### config.mk
export PLATFORM = ihp-sg13g2
export DESIGN_NAME = wash_countdown
export DESIGN_NICKNAME = d
export VERILOG_FILES = /design/src/rtl/wash_countdown_pkg.sv /design/src/rtl/wash_countdown_sec_tick.sv /design/src/rtl/wash_countdown.sv
export SDC_FILE = /design/constraint.sdc
export NUM_CORES = 1
export LEC_CHECK = 0
export ABC_AREA = 1
export BUFFER_PORTS_ARGS = -buffer_cell sg13g2_buf_2
export CAP_MARGIN = 20
export CORE_MARGIN = 24
export CORE_UTILIZATION = 45
export DETAILED_ROUTE_END_ITERATION = 6
export PLACE_DENSITY = 0.66
export SYNTH_ARGS = -nofsm -noshare
export SYNTH_HDL_FRONTEND = slang
export SYNTH_SLANG_ARGS = --single-unit
### constraint.sdc
create_clock -name qclock -period 1.4 [get_ports qclock]
set_input_delay 0.28 -clock qclock [delete_from_list [all_inputs] [get_ports qclock]]
set_output_delay 0.28 -clock qclock [all_outputs]
set_load 0.05 [all_outputs]
### src/rtl/wash_countdown_pkg.sv
// -----------------------------------------------------------------------------
// wash_countdown_pkg: shared washer constants, state encoding, BCD helper. Rev 1.0
// -----------------------------------------------------------------------------
`default_nettype none

package wash_countdown_pkg;

  localparam int TICK_DIV_DEFAULT = 100;
  localparam int BCD_W            = 4;

  typedef enum logic [1:0] {
    S_IDLE  = 2'd0,
    S_RUN   = 2'd1,
    S_PAUSE = 2'd2,
    S_DONE  = 2'd3
  } state_t;

  typedef struct packed {
    logic [BCD_W-1:0] tens;
    logic [BCD_W-1:0] ones;
  } bcd2_t;

  // Saturate to 99, then split into two BCD digits with a compare ladder.
  function automatic bcd2_t sat_to_bcd(input logic [6:0] v);
    logic [6:0] s;
    bcd2_t      r;
    s      = (v > 7'd99) ? 7'd99 : v;
    r.tens = '0;
    for (int i = 1; i <= 9; i++) begin
      if (s >= 7'(i * 10)) r.tens = 4'(i);
    end
    r.ones = 4'(s - ({3'b000, r.tens} * 7'd10));
    return r;
  endfunction

endpackage

`default_nettype wire

### src/rtl/wash_countdown_sec_tick.sv
// -----------------------------------------------------------------------------
// sec_tick: prescaler with enable/clear; pulses tick_o on its TICK_DIV-1 cycle. Rev 1.0
// -----------------------------------------------------------------------------
`default_nettype none

module sec_tick #(
  parameter int TICK_DIV = 100
) (
  input  logic clk_i,
  input  logic rst_ni,
  input  logic en_i,
  input  logic clr_i,
  output logic tick_o
);

  localparam int CW = (TICK_DIV > 1) ? $clog2(TICK_DIV) : 1;

  logic [CW-1:0] cnt_q;
  logic [CW-1:0] cnt_d;
  logic          last;

  assign last   = (cnt_q == CW'(TICK_DIV - 1));
  assign tick_o = en_i & last;

  always_comb begin
    cnt_d = cnt_q;
    if (clr_i) begin
      cnt_d = '0;
    end else if (en_i) begin
      cnt_d = last ? '0 : cnt_q + 1'b1;
    end
  end

  always_ff @(posedge clk_i or negedge rst_ni) begin
    if (!rst_ni) cnt_q <= '0;
    else         cnt_q <= cnt_d;
  end

endmodule

`default_nettype wire

### src/rtl/wash_countdown.sv
// -----------------------------------------------------------------------------
// wash_countdown: two-digit BCD seconds countdown with load/start/pause and done pulse. Rev 1.0
// -----------------------------------------------------------------------------
`default_nettype none

module wash_countdown
  import wash_countdown_pkg::*;
#(
  parameter int TICK_DIV = TICK_DIV_DEFAULT
) (
  input  logic             qclock,
  input  logic             rst_n,
  input  logic             load,
  input  logic [6:0]       load_val,
  input  logic             start,
  input  logic             pause,
  output logic [BCD_W-1:0] code1,
  output logic [BCD_W-1:0] code2,
  output logic             running,
  output logic             done
);

  state_t           state_q, state_d;
  logic [BCD_W-1:0] tens_q, tens_d;
  logic [BCD_W-1:0] ones_q, ones_d;
  logic             running_q, running_d;
  logic             done_q, done_d;
  logic             tick;
  logic             nonzero;
  bcd2_t            ld_bcd;

  sec_tick #(
    .TICK_DIV (TICK_DIV)
  ) u_sec_tick (
    .clk_i  (qclock),
    .rst_ni (rst_n),
    .en_i   (state_q == S_RUN),
    .clr_i  (load),
    .tick_o (tick)
  );

  assign ld_bcd  = sat_to_bcd(load_val);
  assign nonzero = (tens_q != '0) || (ones_q != '0);

  always_comb begin
    state_d = state_q;
    tens_d  = tens_q;
    ones_d  = ones_q;
    done_d  = 1'b0;
    if (load) begin
      tens_d  = ld_bcd.tens;
      ones_d  = ld_bcd.ones;
      state_d = S_IDLE;
    end else begin
      unique case (state_q)
        S_IDLE, S_PAUSE: begin
          if (start && nonzero) state_d = S_RUN;
        end
        S_RUN: begin
          // A tick on the same edge as pause still counts the elapsed second.
          if (tick) begin
            if (ones_q != '0) begin
              ones_d = ones_q - 1'b1;
            end else begin
              ones_d = 4'd9;
              tens_d = tens_q - 1'b1;
            end
            if (tens_q == '0 && ones_q == 4'd1) begin
              state_d = S_DONE;
              done_d  = 1'b1;
            end
          end
          if (state_d == S_RUN && !start && pause) state_d = S_PAUSE;
        end
        S_DONE: ;
        default: state_d = S_IDLE;
      endcase
    end
  end

  assign running_d = (state_d == S_RUN);

  always_ff @(posedge qclock or negedge rst_n) begin
    if (!rst_n) begin
      state_q   <= S_IDLE;
      tens_q    <= '0;
      ones_q    <= '0;
      running_q <= 1'b0;
      done_q    <= 1'b0;
    end else begin
      state_q   <= state_d;
      tens_q    <= tens_d;
      ones_q    <= ones_d;
      running_q <= running_d;
      done_q    <= done_d;
    end
  end

  assign code1   = tens_q;
  assign code2   = ones_q;
  assign running = running_q;
  assign done    = done_q;

endmodule

`default_nettype wire

# Word level (Yosys, flattened, before mapping)
# Index checks and enable logic that the tools add are counted.
[totals] out_inout_bits=10 wordCells=77 in_bits=12 regBits=19
[op_classes] eq_ne=7 multipliers=1 mux=33 addsub=4 reduce_logical=15 bitwise=1 n_lt_le_gt_ge=10
[ops] cell="$mux W4" count=15
[ops] cell="$mux W7" count=4
[ops] cell="$ge A7 B6 Y1 const B" count=3
[ops] cell="$ge A7 B7 Y1 const B" count=3
[ops] cell="$mux W2" count=8
[ops] cell="$ge A7 B5 Y1 const B" count=2
[ops] cell="$reduce_bool A4 Y1" count=2
[ops] cell="$sub A4 B1 Y4 const B" count=2
[ops] cell="$add A7 B1 Y7 const B" count=1
[ops] cell="$eq A7 B7 Y1 const B" count=1
[ops] cell="$ge A7 B4 Y1 const B" count=1
[ops] cell="$gt A7 B7 Y1 const B" count=1
[ops] cell="$eq A2 B1 Y1 const B" count=3
[ops] cell="$mux W1" count=5
[ops] cell="$eq A4 B1 Y1 const B" count=1
[ops] cell="$logic_and A1 B1 Y1" count=4
[ops] cell="$logic_not A4 Y1" count=1
[ops] cell="$mul A4 B3 Y3 const B" count=1
[ops] cell="$pmux W2 S2" count=1
[ops] cell="$reduce_bool A2 Y1" count=2
[ops] cell="$sub A4 B4 Y4" count=1
[ops] cell="$reduce_and A3 Y1" count=1
[ops] cell="$eq A2 B2 Y1 const B" count=1
[ops] cell="$logic_not A2 Y1" count=1
[ops] cell="other kinds (6)" count=6

# Depth between registers and ports, before layout
# Gate-level depths: netlist of the first run.
[depth] ltp_word=15 depth_mapped=19 ltp_nobuf=19

# Hierarchy
# Synthesis of the first run repeated with hierarchy kept, for this count alone.
[hier_totals] cells_unflattened=183 hier_area_um2=2365.9
[modules_own_cells] mod="wash_countdown" cells_each=139 area_per_inst_um2=1705.4 seq_area_each_um2=587.9 n_inst=1
[modules_own_cells] mod="sec_tick" cells_each=44 area_per_inst_um2=660.4 seq_area_each_um2=342.9 n_inst=1

# Worst setup path before layout of the first run
# Ideal clock, no wire load.
[synth_timing] kind="input -> register" from="input port load_val[5]" to="register ones_q[3] (netlist: code2[3])" setup_slack_ns=0.134 path_buffers=0 required_ns=1.281 path_stages=19 arrival_ns=1.147 setup_time_ns=0.119 cell_sequence="nand2_2 > nand2_2 > nand2_2 > nor2b_1 > nand2_1 > nand2_1 > nand2_1 > nand2_1 > nand2_2 > nand2_2 > nand2_2 > nand2_2 > nand2_2 > nand2_2 > nand2_2 > nand2_2 > nand2_2 > nand2_2 > nand2_2"
[synth_between] elab_chain_len=15 word_cells_on_any_way=23 classes_between="1 x add/sub; 1 x mul; 10 x order compare; 11 x mux"
[synth_rtl] element="start: declaration" line="wash_countdown.sv:14" rtl="input logic [6:0] load_val,"
[synth_rtl] element="$gt A7 B7 Y1" line="wash_countdown_pkg.sv:27" rtl="s = (v > 7'd99) ? 7'd99 : v;"
[synth_rtl] element="$mux W7 (*)" line="wash_countdown_pkg.sv:27"
[synth_rtl] element="$ge A7 B4 Y1" line="wash_countdown_pkg.sv:30" rtl="if (s >= 7'(i * 10)) r.tens = 4'(i);"
[synth_rtl] element="$mux W1" line="wash_countdown_pkg.sv:30"
[synth_rtl] element="$mux W2" line="wash_countdown_pkg.sv:30"
[synth_rtl] element="$mux W4 (7 in a row)" line="wash_countdown_pkg.sv:30"
[synth_rtl] element="$mul A4 B3 Y3" line="wash_countdown_pkg.sv:32" rtl="r.ones = 4'(s - ({3'b000, r.tens} * 7'd10));"
[synth_rtl] element="$sub A4 B4 Y4 (*)" line="wash_countdown_pkg.sv:32"
[synth_rtl] element="$mux W4 (*)" line="wash_countdown.sv:50" rtl="if (load) begin"
[synth_rtl] element="end signal: assignment" line="wash_countdown.sv:93" rtl="ones_q <= ones_d;"
[synth_rtl] element="end: declaration" line="wash_countdown.sv:25" rtl="logic [BCD_W-1:0] ones_q, ones_d;"
# Mark *: on every way between the ends. The rest lies on a longest branch, timed or not.
# A chain may end at the register's enable or synchronous reset.

# Final worst setup path of the first run
[layout_timing] from="register u_sec_tick.cnt_q[1]" to="register state_q[1]"
[layout_between] elab_chain_len=11
[layout_rtl] element="start: declaration" line="wash_countdown_sec_tick.sv:18" rtl="logic [CW-1:0] cnt_q;"
[layout_rtl] element="start signal: assignment" line="wash_countdown_sec_tick.sv:36" rtl="else cnt_q <= cnt_d;"
[layout_rtl] element="$eq A7 B7 Y1 (*)" line="wash_countdown_sec_tick.sv:22" rtl="assign last = (cnt_q == CW'(TICK_DIV - 1));"
[layout_rtl] element="$and A1 B1 Y1 (*)" line="wash_countdown_sec_tick.sv:23" rtl="assign tick_o = en_i & last;"
[layout_rtl] element="$mux W2 (*)" line="wash_countdown.sv:61" rtl="if (tick) begin"
[layout_rtl] element="$mux W2 (*)" line="wash_countdown.sv:55" rtl="unique case (state_q)"
[layout_rtl] element="$mux W2 (*)" line="wash_countdown.sv:50"
[layout_rtl] element="$eq A2 B1 Y1" line="wash_countdown.sv:73" rtl="if (state_d == S_RUN && !start && pause) state_d = S_PAUSE;"
[layout_rtl] element="$logic_and A1 B1 Y1 (2 in a row)" line="wash_countdown.sv:73"
[layout_rtl] element="$mux W2 (*)" line="wash_countdown.sv:73"
[layout_rtl] element="$pmux W2 S2 (*)" line="wash_countdown.sv:55"
[layout_rtl] element="$mux W2 (*)" line="wash_countdown.sv:50"
[layout_rtl] element="via state_d[1]" line="wash_countdown.sv:23" rtl="state_t state_q, state_d;"
[layout_rtl] element="end signal: assignment" line="wash_countdown.sv:91" rtl="state_q <= state_d;"
[layout_rtl] element="end: declaration" line="wash_countdown.sv:23"
# The timed path passes the listed nets; every way through them passes the cells marked *. The select of a mux whose other input is x is not followed.

==> impl_metrics.ini, run 1 <==
[outcome]
status = finished clean

[power]
p_per_area_mw_per_mm2 = 489.5
p_sw_frac = 0.2651
clkPwrFrac = 0.184
seq_power_share = 0.582
pwr-share-comb = 0.234
power.switching_uw = 375.8
p_leak_nw = 145.8
p_int_mw = 1.042
peakVddDrop_v = 0.003404

[worst_setup_path]
worstPathMaxFanout = 3
worstSetupStartpoint = u_sec_tick.cnt_q[1]$_DFFE_PN0P_
reg2reg_from = u_sec_tick.cnt_q[1]$_DFFE_PN0P_
criticalPathCategory = reg2reg
endpoint_kind = flop
cp-start-kind = flop
crit_arrival_ns = 1.37
required_ns = 1.48

[clocking]
hold_buffers = 0
clk_pin_slew_ns = 0.04
clockBufferDepth = 2
clkLatencyLatePin_ns = 0.19
root_buffer = buf_4
cts_tree = built
cts_sinks = 19
cts-buffers-inserted = 5
cts_htree_levels = 2

[global_route]
grt_pass1_wl_um = 7660
grt_util_all_layers = 0.04732
grt_max_degree = 9
grt_antenna_before_repair = 0
grt_pass1_vias = 1308
gr-total-overflow = 0

[routing]
dr.pass1.iters = 4
post_drt_wl_per_cell_um = 19.94
drc_errors = 0
drt-initial-drc-count = 93
metal3_length_um = 1752
wl_um = 4785
viasPerCell = 5.729
metal2Wirelength_um = 2820
route.metal4.wl_um = 213
vias = 1375
ant_nets = 0

[synthesis]
netlist_area_mm2 = 0.002428
synth_cell_types = 27
netlist_instances = 188
ys_seq_area_frac = 0.3834
avgSynthCellArea_um2 = 12.91
syn_nets = 200
yosysWarnings = 1
synth_seq_cells = 19

[timing]
max_freq_mhz = 772.2
drv_fanout = 0
period_minus_slack_ns = 1.295
rsz0062_at_grt = yes
setup_violations = 0
clock_skew_ns = 0.004658
final.period_utilization = 0.9250
slew_headroom = 0.9056
hold_violations = 0
worstMarginPinSlew_ns = 0.2367
holdWs_ns = 0.2471
setup_tns_ns = 0
slew_violations = 0

[floorplan]
die_area_mm2 = 0.01475
io_pins = 22
start_util = 0.4858
tapCellCount = 0
chipWidth_um = 121.5
rows = 18
die_y_um = 121.5
coreArea_mm2 = 0.004997

[finish]
most-common-layout-cells = inv_1 (27), buf_1 (27), buf_2 (22), nand2_1 (21)
layout.nets = 253
drive_gt1_frac = 0.2667
syn2layout_area_growth_pct = 19.28
fillers = 276
register_area_um2 = 934.4
antenna_cells = 0
final_area_mm2 = 0.002896
multiInputGateArea_mm2 = 0.001274

[place]
port_buffers = 21
dp_hpwl_um = 3805
place_congestion = 0.4896
placed_area_mm2 = 0.002756

[min_path]
holdCritStartpoint = load
hold_class = in2reg

[run]
drv_cap = 0
-- metrics by stage --
| stage | setup WS [ns] | utilization | cells | total power [mW] |
|---|---|---|---|---|
| 3_5_place_dp | -0.07517 | 0.5516 | 230 | 1.162 |
| 6_report | 0.1050 | 0.5795 | 240 | 1.417 |
| 4_1_cts | 0.07819 | 0.5672 | 236 | 1.423 |
| 5_1_grt | -0.02890 | 0.5795 | 240 | 1.484 |
| 3_3_place_gp | -0.03050 | 0.5516 | 230 | 1.154 |
| 2_1_floorplan | 0.1339 | - | 188 | 1.054 |
-- worst max-delay path, cell delays in order (launching register included) --
cell and delay [ns]:
dfrbpq_2 0.19, nand2_2 0.06, inv_2 0.04, nand3_1 0.09, nor4_2 0.16, inv_2 0.06, nor2_2 0.07, inv_2 0.04
nor4_2 0.18, o21ai_1 0.11, o21ai_1 0.07, and2_1 0.11
-- metal layers --
metal | global-route usage | vias to the layer above | share of wire
Metal5 | 0 | - | 0
Metal4 | 0 | 0 | 0.045
Metal3 | 0.06423 | 39 | 0.37
Metal2 | 0.1335 | 611 | 0.59
Metal1 | - | 725 | -
-- Yosys cell counts (all sizes together) --
library cell,n,area (um^2)
nand4,2,21.77
a22oi,3,32.55
xnor2,5,72.58
nand2b,1,9.072
o21ai,17,154.2
a221oi,3,43.55
xor2,2,29.03
nor3,5,45.36
nand2,40,355.6
a21oi,15,141.5
dfrbpq,19,930.8
nand3,6,54.43
inv,34,208.7
nor2,23,177.8
buf,3,38.10
a21o,2,25.40
nor4,2,32.66
nor2b,3,27.22
and2,3,27.22
-- cell type report --
| cell class | instances | share of cell area |
|---|---|---|
| clock inverter | 1 | 0.001880 |
| multi-input combinational | 132 | 0.4399 |
| timing repair buffer | 49 | 0.1366 |
| sequential | 19 | 0.3227 |
| clock buffer | 5 | 0.02506 |
| inverter | 34 | 0.07393 |
-- final timing paths --
kind	endpoint	slack, ns	cells after the start
setup / recovery	state_q[1]$_DFF_PN0_	0.10	11
hold / removal	u_sec_tick.cnt_q[0]$_DFFE_PN0P_	0.25	2
setup reg to reg	state_q[1]$_DFF_PN0_	0.10	11
hold reg to reg	u_sec_tick.cnt_q[3]$_DFFE_PN0P_	0.30	2
max in group asynchronous	done$_DFF_PN0_	0.78	2
min in group asynchronous	code1[0]$_DFFE_PN0P_	0.31	1
-- power by group through the flow --
stage | sequential, mW | combinational [mW] | clock (mW)
after floorplan | 0.895 | 0.159 | 0
after CTS | 0.823 | 0.333 | 0.267
final | 0.825 | 0.331 | 0.261
after global placement | 0.831 | 0.324 | 0
after detailed placement | 0.831 | 0.331 | 0
after global routing | 0.830 | 0.363 | 0.291
-- cell families (layout without fill, tap and decap cells) --
family                    Yosys count  in the layout  share of synthesized area
AOI/OAI and AO/OA                  40             40                     0.1636
DFF                                19             19                     0.3834
and+or+nand+nor                    85             85                     0.3094
buffers and inverters              37             89                     0.1016
xor gates and xnor gates            7              7                    0.04186
-- sequential cells by signal, summed over array words and instances (netlist names) --
name              cells
u_sec_tick.cnt_q      7
code1                 4
running               1
done                  1
code2                 4
state_q               2
-- timing repair --
item,CTS,global route
hold endpoints to repair,0,0
setup buffers,0,4
gates resized for setup,0,9
setup endpoints to repair,0,8
(Power assumes the default switching activity.)
==> run 2: changes to the inputs <==
--- a/config.mk
+++ b/config.mk
@@ -5,13 +5,11 @@
 export SDC_FILE = /design/constraint.sdc
 export NUM_CORES = 1
 export LEC_CHECK = 0
-export ABC_AREA = 1
 export BUFFER_PORTS_ARGS = -buffer_cell sg13g2_buf_2
 export CAP_MARGIN = 20
 export CORE_MARGIN = 24
 export CORE_UTILIZATION = 45
 export DETAILED_ROUTE_END_ITERATION = 6
-export PLACE_DENSITY = 0.66
 export SYNTH_ARGS = -nofsm -noshare
 export SYNTH_HDL_FRONTEND = slang
 export SYNTH_SLANG_ARGS = --single-unit
==> impl_metrics.ini, run 2 <==
[outcome]
status = finished clean

[routing]
dr.pass1.iters = 4
drt-initial-drc-count = 113
viasPerCell = 6.526
post_drt_wl_per_cell_um = 23.48
drc_errors = 0
ant_nets = 0
vias = 1527
wl_um = 5494

[synthesis]
netlist_instances = 199
ys.flop_type = dfrbpq_1
synth_top_area_frac = 0.3413
syn_nets = 211
yosysWarnings = 1
ys_seq_area_frac = 0.3413
synth_top_area_cell = dfrbpq_1
synthTopCellsByArea = dfrbpq_1 (34%), o21ai_1 (7.7%), nor2_1 (4.3%)
synth_commonest_cells = o21ai_1 (23), dfrbpq_1 (19), nor2_1 (16)
netlist_area_mm2 = 0.002727
synth.most_common_cell = o21ai_1
synth_cell_types = 30
avgSynthCellArea_um2 = 13.70
synth_seq_cells = 19

[global_route]
gr-total-overflow = 0
grt_antenna_before_repair = 0
grt_pass1_wl_um = 9151
grt_max_degree = 9
grt_util_all_layers = 0.04902
grt_pass1_vias = 1489

[finish]
largest_reg_flops = 7
antenna_cells = 0
regMostFlops = u_sec_tick.cnt_q
syn2layout_area_growth_pct = 11.64
drive_gt1_frac = 0.1581
fillers = 344
most-common-layout-cells = o21ai_1 (23), buf_2 (23), buf_1 (21), dfrbpq_1 (19), nor2_1 (16)
layout.nets = 247

[place]
port_buffers = 21
place_congestion = 0.4807
dp_slack_ns = 0.1915
dp_hpwl_um = 4438

[floorplan]
coreArea_mm2 = 0.005585
chipWidth_um = 125.8
rows = 19
die_y_um = 125.8
start_util = 0.4883
tapCellCount = 0
die_area_mm2 = 0.01584
io_pins = 22

[timing]
rsz0062_at_grt = no
hold_violations = 0
period_minus_slack_ns = 1.220
slew_headroom = 0.9040
setup_tns_ns = 0
drv_fanout = 0
final.period_utilization = 0.8712
worstMarginPinSlew_ns = 0.2408
holdWs_ns = 0.3018
setup_violations = 0
setup_ws_ns = 0.1803
max_freq_mhz = 819.8
clock_skew_ns = 0.004089
slew_violations = 0

[clocking]
post_cts_resized = 0
hold_buffers = 0
clkLatencyLatePin_ns = 0.18
cts_htree_levels = 2
clk_pin_slew_ns = 0.04
clockBufferDepth = 2
cts_setup_buffers = 0
cts_tree = built
cts_sinks = 19
root_buffer = buf_4
cts-buffers-inserted = 5

[worst_setup_path]
criticalPathCategory = reg2reg
regToRegEndpoint = code1[0]$_DFFE_PN0P_
rrSetupSlack_ns = 0.18
worstSetupEndpoint = code1[0]$_DFFE_PN0P_
worstPathMaxFanout = 7
required_ns = 1.45
crit_arrival_ns = 1.27
endpoint_kind = flop
worstSetupStartpoint = u_sec_tick.cnt_q[0]$_DFFE_PN0P_
cp-start-kind = flop
reg2reg_from = u_sec_tick.cnt_q[0]$_DFFE_PN0P_
r2r_cells = 7

[power]
seq_power_share = 0.612
clkPwrFrac = 0.196
p_sw_frac = 0.2400
power.switching_uw = 315.9
peakVddDrop_v = 0.002921
p_int_mw = 1.000
p_leak_nw = 166.6
pwr-share-comb = 0.192
p_per_area_mw_per_mm2 = 432.3

[run]
drv_cap = 0

[min_path]
holdCritStartpoint = load_val[0]
hold_path_depth = 3
hold_class = in2reg
## run 2: cell count changes in the layout (fill, tap and decap cells not counted), sizes merged, moves of 4 or more
cell,before,now
o21ai,17,23
nor2b,3,10
buf,54,49
nand2b,1,8
inv,35,9
a221oi,3,7
nor2,23,16
or2,0,4
nand2,40,12
nand3,6,10
nor3,5,11
## run 2: power groups by stage
| stage | Sequential, mW | Combinational [mW] | Clock [mW] |
|---|---|---|---|
| finish | 0.806 | 0.253 | 0.258 |
| global route | 0.809 | 0.278 | 0.290 |
| CTS | 0.806 | 0.254 | 0.264 |
| detailed placement | 0.814 | 0.253 | 0 |
| global placement | 0.812 | 0.249 | 0 |
| floorplan | 0.854 | 0.129 | 0 |
## run 2: how the worst min path moves through the flow
stage                     slack [ns]                               to
after global routing            0.30             code1[3]$_DFFE_PN0P_
after CTS                       0.30             code1[3]$_DFFE_PN0P_
final                           0.30             code2[0]$_DFFE_PN0P_
after global placement          0.32  u_sec_tick.cnt_q[6]$_DFFE_PN0P_
after detailed placement        0.33  u_sec_tick.cnt_q[6]$_DFFE_PN0P_
after floorplan                 0.29  u_sec_tick.cnt_q[6]$_DFFE_PN0P_
## run 2: final cells by class
class	count	area [um^2]	area share
clock inverters	1	5.443	0.001788
clock buffers	5	72.58	0.02384
inverters	8	43.55	0.01430
flip-flops and latches	19	930.8	0.3057
multi-input cells	157	1631	0.5358
repair buffers	44	361.1	0.1186
## run 2: cell families after synthesis
kind of cell    count (synthesis)  synth area share
mux                             3           0.01996
buf+inv                        23           0.06055
flops                          19            0.3413
compound gates                 51            0.1922
xor+xnor                       13           0.06920
simple gates                   90            0.3167
## run 2: metal layers
metal   routed length [um]  vias up  share of wire  global-route usage
Metal5                   0        -              0                   0
Metal2                3022      706           0.55              0.1315
Metal3                2341       36           0.43             0.07169
Metal1                   -      785              -                   -
Metal4                 130        0          0.024                   0
## run 2: metrics by stage
step                      instances  total power, mW  instance area [um^2]  utilization
after floorplan                 199           0.9837                  2727            -
after global placement          228            1.061                  2967       0.5312
after detailed placement        228            1.067                  2967       0.5312
after CTS                       234            1.324                  3045       0.5452
after global routing            234            1.377                  3045       0.5452
final                           234            1.316                  3045       0.5452
## run 2: critical path: stages, from the launching register on
cell      delay (ns)
dfrbpq_1        0.21
and2_1          0.17
nand4_1         0.15
buf_1           0.14
buf_2           0.13
or3_1           0.14
a21o_1          0.12
o21ai_1         0.04
==> run 3: changes to the inputs <==
--- a/config.mk
+++ b/config.mk
@@ -8,8 +8,9 @@
 export BUFFER_PORTS_ARGS = -buffer_cell sg13g2_buf_2
 export CAP_MARGIN = 20
 export CORE_MARGIN = 24
-export CORE_UTILIZATION = 45
+export CORE_UTILIZATION = 29
 export DETAILED_ROUTE_END_ITERATION = 6
+export SKIP_CTS_REPAIR_TIMING = 1
 export SYNTH_ARGS = -nofsm -noshare
 export SYNTH_HDL_FRONTEND = slang
 export SYNTH_SLANG_ARGS = --single-unit
==> impl_metrics.ini, run 3 (synthesis gave the netlist of run 2 again) <==
[outcome]
status = finished clean

[routing]
vias = 1479
ant_nets = 0
drt-initial-drc-count = 79
dr.pass1.iters = 4
drc_errors = 0
post_drt_wl_per_cell_um = 22.52
wl_um = 5269
viasPerCell = 6.321

[finish]
layout.nets = 247
largest_reg_flops = 7
drive_gt1_frac = 0.1581
most-common-layout-cells = o21ai_1 (23), buf_2 (23), buf_1 (21), dfrbpq_1 (19), nor2_1 (16)
regMostFlops = u_sec_tick.cnt_q
syn2layout_area_growth_pct = 11.64
antenna_cells = 0
fillers = 644

[timing]
setup_tns_ns = 0
max_freq_mhz = 792.0
holdWs_ns = 0.3077
slew_headroom = 0.9043
slew_violations = 0
period_minus_slack_ns = 1.263
worstMarginPinSlew_ns = 0.2399
drv_fanout = 0
setup_ws_ns = 0.1374
hold_violations = 0
rsz0062_at_grt = no
setup_violations = 0
final.period_utilization = 0.9019
clock_skew_ns = 0.002842

[clocking]
cts-buffers-inserted = 5
cts_tree = built
cts_sinks = 19
root_buffer = buf_4
clockBufferDepth = 2
clk_pin_slew_ns = 0.04
clkLatencyLatePin_ns = 0.19
cts_htree_levels = 2

[floorplan]
io_pins = 22
die_area_mm2 = 0.02102
die_y_um = 145.0
tapCellCount = 0
rows = 25
coreArea_mm2 = 0.009163
chipWidth_um = 145.0
start_util = 0.2976

[global_route]
use_metal2 = 0.08518
grt_max_degree = 9
metal3_usage = 0.05458
grt_pass1_vias = 1487
use_metal4 = 0
gr-total-overflow = 0
busiest_layer = Metal2
grt_util_all_layers = 0.03407
grt_antenna_before_repair = 0
grt_pass1_wl_um = 8524

[run]
drv_cap = 0

[place]
port_buffers = 21
dp_slack_ns = 0.1404
dp_hpwl_um = 4163
place_congestion = 0.4841

[power]
p_per_area_mw_per_mm2 = 430.4
peakVddDrop_v = 0.003113
p_leak_nw = 386.5

[worst_setup_path]
required_ns = 1.47
cp-start-kind = flop
criticalPathCategory = reg2reg
endpoint_kind = flop
crit_arrival_ns = 1.33
worstPathMaxFanout = 8

[min_path]
hold_class = in2reg
## run 3: where the power goes
| part | total (mW) | switching (mW) | internal, mW |
|---|---|---|---|
| sequential | 0.800 | 0.0265 | 0.773 |
| clock | 0.253 | 0.119 | 0.133 |
| combinational | 0.258 | 0.162 | 0.0953 |
## run 3: routing by layer
metal,part of all wire,wire (um)
Metal2,0.51,2669
Metal3,0.46,2431
Metal4,0.029,155
Metal5,0.0023,12
## run 3: final timing paths
path / from / to / slack, ns / depth (start not counted)
worst max-delay path: u_sec_tick.cnt_q[0]$_DFFE_PN0P_ / code1[1]$_DFFE_PN0P_ / 0.14 / 6
worst min-delay path: load_val[0] / code2[0]$_DFFE_PN0P_ / 0.31 / 3
max in group asynchronous: rst_n / state_q[1]$_DFF_PN0_ / 0.79 / 2
min in group asynchronous: rst_n / code2[1]$_DFFE_PN0P_ / 0.34 / 1
worst min register to register: u_sec_tick.cnt_q[6]$_DFFE_PN0P_ / u_sec_tick.cnt_q[6]$_DFFE_PN0P_ / 0.32 / 2
worst max register to register: u_sec_tick.cnt_q[0]$_DFFE_PN0P_ / code1[1]$_DFFE_PN0P_ / 0.14 / 6
## run 3: area by class of cell
cell class	count	area [um^2]	area share
inverter	8	43.55	0.01430
multi-input combinational	157	1631	0.5358
clock inverter	1	5.443	0.001788
timing repair buffer	44	361.1	0.1186
sequential	19	930.8	0.3057
clock buffer	5	72.58	0.02384
## run 3: critical path, cell delays in order, from the launching register on
cell and delay (ns):
dfrbpq_1 0.20, and2_1 0.17, nand4_1 0.24, buf_1 0.22
nor3_2 0.10, xor2_1 0.12, mux2_1 0.10
## run 3: stage by stage
step	power, mW	instances	utilization	area [um^2]
global route	1.368	234	0.3323	3045
detailed placement	1.068	228	0.3238	2967
finish	1.310	234	0.3323	3045
global placement	1.067	228	0.3238	2967
floorplan	0.9837	199	-	2727
CTS	1.323	234	0.3323	3045
